$ cat config.mk
export PLATFORM = asap7
export DESIGN_NAME = branch_cond_unit
export DESIGN_NICKNAME = d
export VERILOG_FILES = /design/src/rtl/branch_cond_pkg.sv /design/src/rtl/branch_cond_eval.sv /design/src/rtl/branch_cond_unit.sv
export SDC_FILE = /design/constraint.sdc
export NUM_CORES = 1
export LEC_CHECK = 0
export BUFFER_PORTS_ARGS = -buffer_cell BUFx4_ASAP7_75t_R
export CAP_MARGIN = 10
export CORE_MARGIN = 1
export CORE_UTILIZATION = 52
export CORNER = TC
export CTS_CLUSTER_DIAMETER = 25
export DETAILED_ROUTE_END_ITERATION = 6
export GPL_TIMING_DRIVEN = 0
export PLACE_DENSITY = 0.87
export RECOVER_POWER = 100
export SLEW_MARGIN = 15
export SYNTH_ARGS = -nofsm -noshare
export SYNTH_HDL_FRONTEND = slang
export SYNTH_SLANG_ARGS = --single-unit
$ cat constraint.sdc
# times in ps, capacitances in fF
create_clock -name clk -period 450 [get_ports clk]
set_clock_uncertainty 15 [all_clocks]
set_input_delay 90 -clock clk [delete_from_list [all_inputs] [get_ports clk]]
set_output_delay 90 -clock clk [all_outputs]
set_load 3 [all_outputs]
$ cat src/rtl/branch_cond_pkg.sv
// Shared definitions for the branch-condition unit: MIPS compare op codes and default widths.
package branch_cond_pkg;

    localparam int DEF_WIDTH = 32;
    localparam int DEF_CNT_W = 16;

    typedef enum logic [2:0] {
        BR_NONE = 3'd0,
        BR_EQ   = 3'd1,
        BR_NE   = 3'd2,
        BR_LEZ  = 3'd3,
        BR_GTZ  = 3'd4,
        BR_LTZ  = 3'd5,
        BR_GEZ  = 3'd6,
        BR_RSVD = 3'd7
    } br_op_e;

endpackage

$ cat src/rtl/branch_cond_eval.sv
// Combinational branch-condition evaluator: (op, a, b) -> cond, illegal.
module branch_cond_eval
    import branch_cond_pkg::*;
#(
    parameter int WIDTH = DEF_WIDTH
) (
    input  logic [2:0]       op,
    input  logic [WIDTH-1:0] a,
    input  logic [WIDTH-1:0] b,
    output logic             cond,
    output logic             illegal
);

    logic a_zero;
    logic a_neg;

    // Sign tests only need the MSB and a zero detect, no subtractor.
    assign a_zero = ~|a;
    assign a_neg  = a[WIDTH-1];

    always_comb begin
        cond    = 1'b0;
        illegal = 1'b0;
        case (br_op_e'(op))
            BR_NONE: cond = 1'b0;
            BR_EQ:   cond = (a == b);
            BR_NE:   cond = (a != b);
            BR_LEZ:  cond = a_neg | a_zero;
            BR_GTZ:  cond = ~a_neg & ~a_zero;
            BR_LTZ:  cond = a_neg;
            BR_GEZ:  cond = ~a_neg;
            BR_RSVD: illegal = 1'b1;
            default: cond = 1'b0;
        endcase
    end

endmodule

$ cat src/rtl/branch_cond_unit.sv
// Registered branch-condition stage for the ID/EX boundary with stall/flush
// handling and saturating resolved/taken branch counters.
module branch_cond_unit
    import branch_cond_pkg::*;
#(
    parameter int WIDTH = DEF_WIDTH,
    parameter int CNT_W = DEF_CNT_W
) (
    input  logic             clk,
    input  logic             reset,
    input  logic             in_valid,
    input  logic [2:0]       op,
    input  logic [WIDTH-1:0] a,
    input  logic [WIDTH-1:0] b,
    input  logic             stall,
    input  logic             flush,
    input  logic             cnt_clr,
    output logic             out_valid,
    output logic             taken,
    output logic             illegal,
    output logic [CNT_W-1:0] cnt_branch,
    output logic [CNT_W-1:0] cnt_taken
);

    function automatic logic [CNT_W-1:0] sat_inc(input logic [CNT_W-1:0] c);
        return (c == {CNT_W{1'b1}}) ? c : c + CNT_W'(1);
    endfunction

    logic cond;
    logic op_illegal;
    logic capture;
    logic count_ev;

    logic             out_valid_d, out_valid_q;
    logic             taken_d,     taken_q;
    logic             illegal_d,   illegal_q;
    logic [CNT_W-1:0] cnt_branch_d, cnt_branch_q;
    logic [CNT_W-1:0] cnt_taken_d,  cnt_taken_q;

    branch_cond_eval #(.WIDTH(WIDTH)) u_eval (
        .op      (op),
        .a       (a),
        .b       (b),
        .cond    (cond),
        .illegal (op_illegal)
    );

    assign capture  = ~flush & ~stall;
    // NONE and reserved ops flow through the stage but are not real branches.
    assign count_ev = capture & in_valid & (op != BR_NONE) & ~op_illegal;

    always_comb begin
        out_valid_d = out_valid_q;
        taken_d     = taken_q;
        illegal_d   = illegal_q;
        if (flush) begin
            out_valid_d = 1'b0;
            taken_d     = 1'b0;
            illegal_d   = 1'b0;
        end else if (!stall) begin
            out_valid_d = in_valid;
            taken_d     = in_valid & cond;
            illegal_d   = in_valid & op_illegal;
        end
    end

    always_comb begin
        cnt_branch_d = cnt_branch_q;
        cnt_taken_d  = cnt_taken_q;
        if (cnt_clr) begin
            cnt_branch_d = '0;
            cnt_taken_d  = '0;
        end else if (count_ev) begin
            cnt_branch_d = sat_inc(cnt_branch_q);
            if (cond) begin
                cnt_taken_d = sat_inc(cnt_taken_q);
            end
        end
    end

    always_ff @(posedge clk or posedge reset) begin
        if (reset) begin
            out_valid_q  <= 1'b0;
            taken_q      <= 1'b0;
            illegal_q    <= 1'b0;
            cnt_branch_q <= '0;
            cnt_taken_q  <= '0;
        end else begin
            out_valid_q  <= out_valid_d;
            taken_q      <= taken_d;
            illegal_q    <= illegal_d;
            cnt_branch_q <= cnt_branch_d;
            cnt_taken_q  <= cnt_taken_d;
        end
    end

    assign out_valid  = out_valid_q;
    assign taken      = taken_q;
    assign illegal    = illegal_q;
    assign cnt_branch = cnt_branch_q;
    assign cnt_taken  = cnt_taken_q;

endmodule

# Yosys cells after proc, flatten, opt, wreduce, memory -nomap -nowiden
# Cells that the tools add are included.
op_classes:
  add_sub_neg: 2
  eq_ne: 14
  n_mux: 15
  n_bitwise: 12
  reduce_logical: 7
ops:
  columns: ["op", "n"]
  rows:
  - ["$mux 16", 7]
  - ["$add 16x1->16 const B", 2]
  - ["$eq 16x16->1 const B", 2]
  - ["$eq 32x32->1", 1]
  - ["$ne 32x32->1", 1]
  - ["$reduce_or 32->1", 1]
  - ["$eq 3x3->1 const B", 4]
  - ["$and 1x1->1", 7]
  - ["$mux 1", 7]
  - ["$eq 3x2->1 const B", 2]
  - ["$pmux 1 s6", 1]
  - ["$ne 2x2->1 const B", 2]
  - ["$not 1->1", 4]
  - ["$reduce_bool 2->1", 2]
  - ["$eq 3x1->1 const B", 1]
  - ["$reduce_and 3->1", 1]
  - ["$reduce_bool 3->1", 1]
  - ["$ne 2x1->1 const B", 1]
  - ["$reduce_and 2->1", 1]
  - ["$logic_not 1->1", 1]
  - ["$or 1x1->1", 1]
word_totals:
  ff_bits: 35
  input_bits: 73
  out_inout_bits: 35

# Logic depth before layout (Yosys ltp)
# Gate-level depths: netlist of the first run.
depth:
  word_depth: 7
  ltp_mapped: 9

# Modules after synthesis
# A second synthesis of the first run with hierarchy kept.
unflattened:
  hier_cells: 323
  hier_area_um2: 41.422
modules_own_cells:
  columns: ["mod", "n_inst", "cells_per_inst", "area_per_inst_um2", "seq_area_each_um2"]
  rows:
  - ["branch_cond_unit", 1, 259, 33.199, 13.268]
  - ["branch_cond_eval", 1, 64, 8.223, 0.000]

# Worst setup path before layout of the first run
# Ideal clock, no wire load.
synth_timing:
  kind: "input to register"
  startpoint: "input a[4]"
  endpoint: "register cnt_taken_q[5], in the netlist cnt_taken[5]"
  setup_time_ps: 20.5
  t_arrival_ps: 389.9
  required_time_ps: 414.5
  setup_slack_ps: 24.6
  cell_stages: 9
  cell_sequence: "OR4x1 > OR5x1 > OR5x1 > AO21x1 > AOI22x1 > AOI211x1 > BUFx6f > NAND2x1 > AND3x2"
synth_between:
  elab_chain_cells: 6
  word_cells_on_any_way: 9
  classes_between: "2 x eq/ne; 1 x mux; 2 x bitwise; 4 x reduce/logical"
synth_rtl:
  columns: ["element", "line", "text"]
  rows:
  - ["from (decl)", "branch_cond_unit.sv:13", "input logic [WIDTH-1:0] a,"]
  - ["$reduce_or 32->1", "branch_cond_eval.sv:18", "assign a_zero = ~|a;"]
  - ["$logic_not 1->1", "branch_cond_eval.sv:18", null]
  - ["$or 1x1->1", "branch_cond_eval.sv:28", "BR_LEZ: cond = a_neg | a_zero;"]
  - ["$pmux 1 s6 (*)", "branch_cond_eval.sv:24", "case (br_op_e'(op))"]
  - ["$reduce_bool 2->1 (no source line) (*)", null, null]
  - ["$reduce_and 3->1 (no source line) (*)", null, null]
  - ["to (signal assigned)", "branch_cond_unit.sv:93", "cnt_taken_q <= cnt_taken_d;"]
  - ["to (decl)", "branch_cond_unit.sv:38", "logic [CNT_W-1:0] cnt_taken_d, cnt_taken_q;"]
# Mark *: on every way between the ends. The rest lies on a longest branch, timed or not.
# A chain may end at the register's enable or synchronous reset.

# Worst setup path after layout of the first run
layout_timing:
  startpoint: "register cnt_taken_q[1], in the netlist cnt_taken[1]"
  endpoint: "register cnt_taken_q[13], in the netlist cnt_taken[13]"
layout_between:
  elab_chain_cells: 5
  word_cells_on_any_way: 8
  classes_between: "1 x add/sub; 2 x eq/ne; 4 x mux; 1 x reduce/logical"
layout_rtl:
  columns: ["element", "line", "text"]
  rows:
  - ["$add 16x1->16", "branch_cond_unit.sv:26", "return (c == {CNT_W{1'b1}}) ? c : c + CNT_W'(1);"]
  - ["$mux 16", "branch_cond_unit.sv:26", null]
  - ["$mux 16", "branch_cond_unit.sv:75", "if (cond) begin"]
  - ["$mux 16", "branch_cond_unit.sv:73", "end else if (count_ev) begin"]
  - ["$mux 16", "branch_cond_unit.sv:70", "if (cnt_clr) begin"]
# Parallel ways exist; a longest one is shown, timed or not. The select of a mux whose other input is x is not followed.

==> results of run 1 <==
==> final cells by class <==
cell class | count | area (um^2) | area share
tie cells | 35 | 1.53 | 0.0276
multi-input cells | 208 | 24.4 | 0.440
inverters | 48 | 2.10 | 0.0379
flip-flops and latches | 35 | 13.3 | 0.240
well taps | 64 | 1.87 | 0.0337
plain buffers | 7 | 0.656 | 0.0118
clock buffers | 7 | 0.744 | 0.0134
repair buffers | 106 | 10.8 | 0.196
==> logic make-up (layout without fill, tap and decap cells) <==
group / count (synthesis) / after routing / synth area share
flip-flops: 35 / 35 / 0.328
AO/OA/AOI/OAI: 36 / 36 / 0.101
other: 1 / 35 / 0.00108
AND/OR/NAND/NOR: 118 / 118 / 0.288
buffers and inverters: 55 / 168 / 0.0682
XOR/XNOR: 54 / 54 / 0.214
==> synthesized netlist by cell type (all sizes together) <==
master	number
INV	48
XNOR2	38
DFFASRHQN	35
AND3	26
AO21	16
XOR2	16
NAND2	14
OR4	14
AND2	13
OR3	13
NOR2	11
AND4	10
OR5	9
BUF	7
OAI21	6
OR2	4
NAND3	3
OA211	3
OA21	3
AO31	2
AOI22	2
AND5	1
AO32	1
AOI211	1
AOI21	1
OAI22	1
TIEHI	1
==> how the worst min path moves through the flow <==
stage	to	slack (ps)	cells after the start
after global routing	cnt_taken[15]	43	1
after CTS	cnt_taken[15]	40	1
after floorplan	cnt_taken[15]	39	1
final	cnt_taken[15]	39	1
after global placement	cnt_taken[15]	40	1
after detailed placement	cnt_taken[15]	41	1
==> sequential cells by signal, summed over array words and instances, names as in the netlist <==
name        flops
out_valid       1
cnt_taken      16
taken           1
cnt_branch     16
illegal         1
==> placed cells by master (no fill, tap or decap), drive strengths merged <==
cell type  Yosys  layout
AND4          10      10
OA211          3       3
OR3           13      13
XNOR2         38      38
AO21          16      16
AND2          13      13
TIEHI          1      35
AOI21          1       1
OAI21          6       6
AOI211         1       1
NAND3          3       3
BUF            7     120
AND3          26      26
INV           48      48
AOI22          2       2
OR4           14      14
NOR2          11      11
XOR2          16      16
OA21           3       3
AO32           1       1
OR2            4       4
DFFASRHQN     35      35
AND5           1       1
NAND2         14      14
OR5            9       9
OAI22          1       1
AO31           2       2
==> layer usage <==
layer	vias up	share of wire
M1	1266	-
M2	1677	0.31
M3	210	0.50
M4	40	0.14
M5	0	0.040
M6	0	0
M7	-	0
==> repair_timing <==
item / in CTS / in global routing
endpoints found under the setup margin: 0 / 1
setup buffers: 0 / 2
hold buffers: 0 / 0
endpoints found under the hold margin: 0 / 0
==> worst max-delay path, stage by stage (launching register included) <==
cell	delay (ps)
DFFASRHQNx1_ASAP7_75t_R	73
OR5x1_ASAP7_75t_R	57
OR4x2_ASAP7_75t_R	63
NOR2x2_ASAP7_75t_R	18
AND4x2_ASAP7_75t_R	45
AND3x4_ASAP7_75t_R	32
AOI211x1_ASAP7_75t_R	32
BUFx6f_ASAP7_75t_R	42
NAND2x2_ASAP7_75t_R	15
AND3x2_ASAP7_75t_R	29
==> metrics by stage <==
step / hold WS (ps) / utilization
4_1_cts: 39.8 / 0.730
5_1_grt: 42.8 / 0.733
3_3_place_gp: 40.4 / 0.720
6_report: 39.3 / 0.733
2_1_floorplan: 38.9 / -
3_5_place_dp: 41.4 / 0.720
==> where the power goes <==
part	internal (mW)	leakage, nW	switching [mW]	total [mW]
logic	0.0356	41.6	0.0229	0.0586
clock network	0.0280	0.887	0.0300	0.0581
registers	0.0502	4.93	0.000368	0.0506
==> results.txt, run 1 <==
----------------------------------------------------
[Run status]
  Run status ... finished clean

[Setup path]
  Worst reg2reg path depth ... 9
  Source of the worst register-to-register timing path ... cnt_taken[1]
  Register-to-Register Setup Slack ... 8 ps
  Setup crit start kind ... register
  Largest fanout on the critical path ... 7
  Timing startpoint of the critical path ... cnt_taken[1]
  Classification of the worst setup path ... reg -> reg
  Worst setup endpoint ... cnt_taken[13]
  Worst path arrival time ... 461 ps
  Kind of capture point of the worst setup path ... register
  Required time at the worst-slack endpoint ... 469 ps
  Destination of the worst register-to-register timing path ... cnt_taken[13]

[Floorplan]
  Starting density of the core ... 0.535
  Die height ... 10.8 um
  Die width ... 10.8 um
  Die area ... 117 um^2
  Number of rows created at floorplan ... 32
  Ports ... 108
  Total core area ... 75.6 um^2

[Synthesis]
  Share of synthesized area occupied by flip-flops and latches ... 0.328
  Proportion of netlist area held by the largest area contributor ... 0.328
  Post-synth cell types ... 34
  Mean Syn Cell Area ... 0.135 um^2
  Cell type with the highest aggregate area in the netlist ... DFFASRHQNx1_ASAP7_75t_R
  Number of flip-flops and latches in the synthesized netlist ... 35
  Ranking of synthesized cells by area ... DFFASRHQNx1_ASAP7_75t_R 33%, XNOR2x2_ASAP7_75t_R 15%, XOR2x2_ASAP7_75t_R 6.3%
  Mapped Area ... 40.4 um^2
  Synthesized instance count ... 299
  Yosys warns ... 1

[Layout]
  Fillers ... 394
  Layout area overhead ... 37.0%
  Ratio of cells with drive above 1 in the final layout ... 0.480
  Antenna cell count ... 0
  Non-filler cells in the finished layout ... 510
  Final instance area ... 55.4 um^2
  Fin nets ... 519

[Timing]
  Highest attainable clock frequency ... 2260 MHz
  Total Neg Setup Slack ... 0 ps
  Crit path time final ... 442 ps
  Worst-margin pin slew ... 298 ps
  Final hold vios ... 0
  Max-slew headroom ... 0.0689
  Final period util ... 0.982
  Final worst-path setup slack ... 7.95 ps
  Final Max Slew Viols ... 0
  Number of endpoints failing setup at the final stage ... 0

[Clock network]
  Clock slew seen by the registers of the worst setup and hold paths ... 33 ps
  Post-cts sizing count ... 0
  Clk sink count ... 35
  Maximum number of buffers from clock root to sink ... 2
  CTS tree ... done
  Cts bufs inserted ... 5
  # H-tree levels ... 2
  Clock latency on the worst-skew pair ... 52 ps
  Clock Tree Root ... BUFx2_ASAP7_75t_R

[Power]
  Largest vdd supply drop ... 0.000981 V
  Total power of the final layout ... 0.167 mW
  Static Leakage ... 47.4 nW
  Power Dens Cells ... 3020 nW/um^2

[Placement]
  Number of port buffers ... 104
  Placed cell area ... 54.4 um^2
  Placer's final routability congestion estimate ... 0.562
  Post-detailed-placement half-perimeter wirelength ... 765 um
  Placed Cells ... 501
  Placement-stage worst setup slack ... -27.7 ps

[Route]
  DR WL/cell ... 1.73 um
  First-pass iteration count of the detailed router ... 3
  M3 wire length ... 442 um
  Via total after detailed routing ... 3193
  M4 Routed Length ... 127 um
  Final wirelength ... 881 um
  Post-DRT Antenna Nets ... 0
  Via/cell ratio ... 6.26
  DRC Markers ... 0
  Wire length on M2 ... 277 um
  Initial DRC count ... 111

[Global route]
  M4 usage ... 0.0578
  Vias in the first global route ... 3226
  Pin count of the biggest net entering global routing ... 36
  Global routing usage summed across all routing layers ... 0.0957
  GRT M3 Usage ... 0.201
  M2 global-route usage ... 0.181
  Global-route wire length before repair ... 1.43 mm
  Most used routing layer in global routing ... M3
  Gr ovfl total ... 0

[Hold path]
  Hold Startpoint ... cnt_taken[15]
  Hold/Removal Path Class ... reg -> reg

[Run]
  Reported max-cap violation count ... 0

----------------------------------------------------
Power figures use the tool's default switching activity.
==> run 2: changes to the inputs <==
--- a/config.mk
+++ b/config.mk
@@ -15,6 +15,7 @@
 export GPL_TIMING_DRIVEN = 0
 export PLACE_DENSITY = 0.87
 export RECOVER_POWER = 100
+export SETUP_SLACK_MARGIN = 40.0
 export SLEW_MARGIN = 15
 export SYNTH_ARGS = -nofsm -noshare
 export SYNTH_HDL_FRONTEND = slang
==> results.txt, run 2 (synthesized netlist as in run 1, its figures left out) <==
----------------------------------------------------
[Layout]
  Leading cell type in the layout, fill and taps excluded ... BUFx4_ASAP7_75t_R
  Fin nets ... 532
  Ratio of cells with drive above 1 in the final layout ... 0.491
  Most used cells in the layout excluding fill and tap cells ... 100 x BUFx4_ASAP7_75t_R, 48 x INVx1_ASAP7_75t_R, 38 x XNOR2x2_ASAP7_75t_R
  Final instance area ... 56.2 um^2
  Layout area overhead ... 38.9%
  Fillers ... 402
  Antenna cell count ... 0
  Final Core Density ... 0.743

[Route]
  Via/cell ratio ... 6.24
  Wire length on M2 ... 278 um
  Initial DRC count ... 64
  DR WL/cell ... 1.80 um
  DRC Markers ... 0
  Via total after detailed routing ... 3270
  Post-DRT Antenna Nets ... 0
  Final wirelength ... 945 um
  M3 wire length ... 499 um
  First-pass iteration count of the detailed router ... 3
  M4 Routed Length ... 134 um

[Global route]
  Global routing usage summed across all routing layers ... 0.103
  Pin count of the biggest net entering global routing ... 36
  Gr ovfl total ... 0
  Global-route wire length before repair ... 1.52 mm
  Vias in the first global route ... 3371

[Clock network]
  Clock latency on the worst-skew pair ... 53 ps
  Clock Tree Root ... BUFx2_ASAP7_75t_R
  Cts bufs inserted ... 5
  Clock slew seen by the registers of the worst setup and hold paths ... 34 ps
  CTS tree ... done
  Clk sink count ... 35
  # H-tree levels ... 2
  Maximum number of buffers from clock root to sink ... 2

[Placement]
  Number of port buffers ... 104
  Placed cell area ... 54.4 um^2
  Post-detailed-placement half-perimeter wirelength ... 812 um
  Placer's final routability congestion estimate ... 0.585
  Placement-stage worst setup slack ... -20.6 ps

[Floorplan]
  Number of rows created at floorplan ... 32
  Total core area ... 75.6 um^2
  Die width ... 10.8 um
  Ports ... 108
  Die height ... 10.8 um
  Die area ... 117 um^2
  Starting density of the core ... 0.535

[Setup path]
  Required time at the worst-slack endpoint ... 470 ps
  Worst path arrival time ... 435 ps
  Kind of capture point of the worst setup path ... register
  Setup crit start kind ... register
  Classification of the worst setup path ... reg -> reg
  Largest fanout on the critical path ... 6

[Timing]
  Crit path time final ... 416 ps
  Worst-margin pin slew ... 296 ps
  Final hold vios ... 0
  Final Max Slew Viols ... 0
  Highest attainable clock frequency ... 2410 MHz
  RSZ-0062 raised after global routing ... yes
  Number of endpoints failing setup at the final stage ... 0
  Final period util ... 0.924
  Max-slew headroom ... 0.0759
  Final worst-path setup slack ... 34.4 ps
  Total Neg Setup Slack ... 0 ps

[Power]
  Static Leakage ... 48.9 nW
  Total power of the final layout ... 0.170 mW
  Power Dens Cells ... 3020 nW/um^2
  Largest vdd supply drop ... 0.00133 V

[Run status]
  Run status ... finished clean

[Run]
  Reported max-cap violation count ... 0

[Hold path]
  Hold/Removal Path Class ... reg -> reg

----------------------------------------------------
-- run 2: cell types whose count changed in the layout (fill, tap and decap cells not counted), sizes merged --
| cell | previous run | this run |
|---|---|---|
| INV | 48 | 49 |
| BUF | 120 | 133 |
-- run 2: layout make-up --
type,instances,area [um^2],share of cell area
tap,64,1.87,0.0332
clock buffer,7,0.744,0.0132
multi-input combinational,208,24.1,0.430
tie,35,1.53,0.0273
inverter,48,2.10,0.0374
clock inverter,1,0.0729,0.00130
timing repair buffer,119,11.9,0.212
sequential,35,13.3,0.236
buffer,7,0.539,0.00961
-- run 2: final timing paths --
check                         startpoint       endpoint  slack [ps]  cells past startpoint
hold / removal             cnt_taken[15]  cnt_taken[15]          39                      1
max in group asynchronous          reset  cnt_branch[7]         270                      2
min in group asynchronous          reset   cnt_taken[4]         103                      2
setup / recovery            cnt_taken[3]  cnt_taken[13]          34                      9
hold reg to reg            cnt_taken[15]  cnt_taken[15]          39                      1
setup reg to reg            cnt_taken[3]  cnt_taken[13]          34                      9
-- run 2: worst max-delay path, cell delays in order (launching register included) --
cell                     delay (ps)
DFFASRHQNx1_ASAP7_75t_R          67
OR5x1_ASAP7_75t_R                54
OR4x2_ASAP7_75t_R                50
NOR2x1_ASAP7_75t_R               20
AND4x2_ASAP7_75t_R               42
AND3x2_ASAP7_75t_R               32
AOI211x1_ASAP7_75t_R             23
BUFx2_ASAP7_75t_R                42
NAND2x1_ASAP7_75t_R              20
AND3x2_ASAP7_75t_R               30
-- run 2: per-stage QoR --
step | hold slack [ps] | instances
finish | 38.8 | 524
global route | 40.6 | 524
CTS | 39.0 | 518
detailed placement | 40.8 | 501
global placement | 40.4 | 501
floorplan | 38.9 | 333
-- run 2: power by group --
group	internal, mW	leakage [nW]	switching [mW]
Combinational	0.0359	43.0	0.0234
Clock	0.0289	0.964	0.0309
Sequential	0.0502	4.93	0.000327
-- run 2: timing repair --
action / CTS / global route
cloned: 2 / 0
pin swaps: 5 / 12
setup buffers: 7 / 6
endpoints found under the setup margin: 16 / 13
gates resized for setup: 1 / 5
hold buffers: 0 / 0
endpoints found under the hold margin: 0 / 0
-- run 2: per-layer routing --
layer | track usage | part of all wire | up-vias
M5 | 0.0270 | 0.034 | 0
M4 | 0.0563 | 0.14 | 40
M1 | - | - | 1292
M6 | 0 | 0 | 0
M3 | 0.230 | 0.53 | 247
M2 | 0.185 | 0.29 | 1691
M7 | 0 | 0 | -
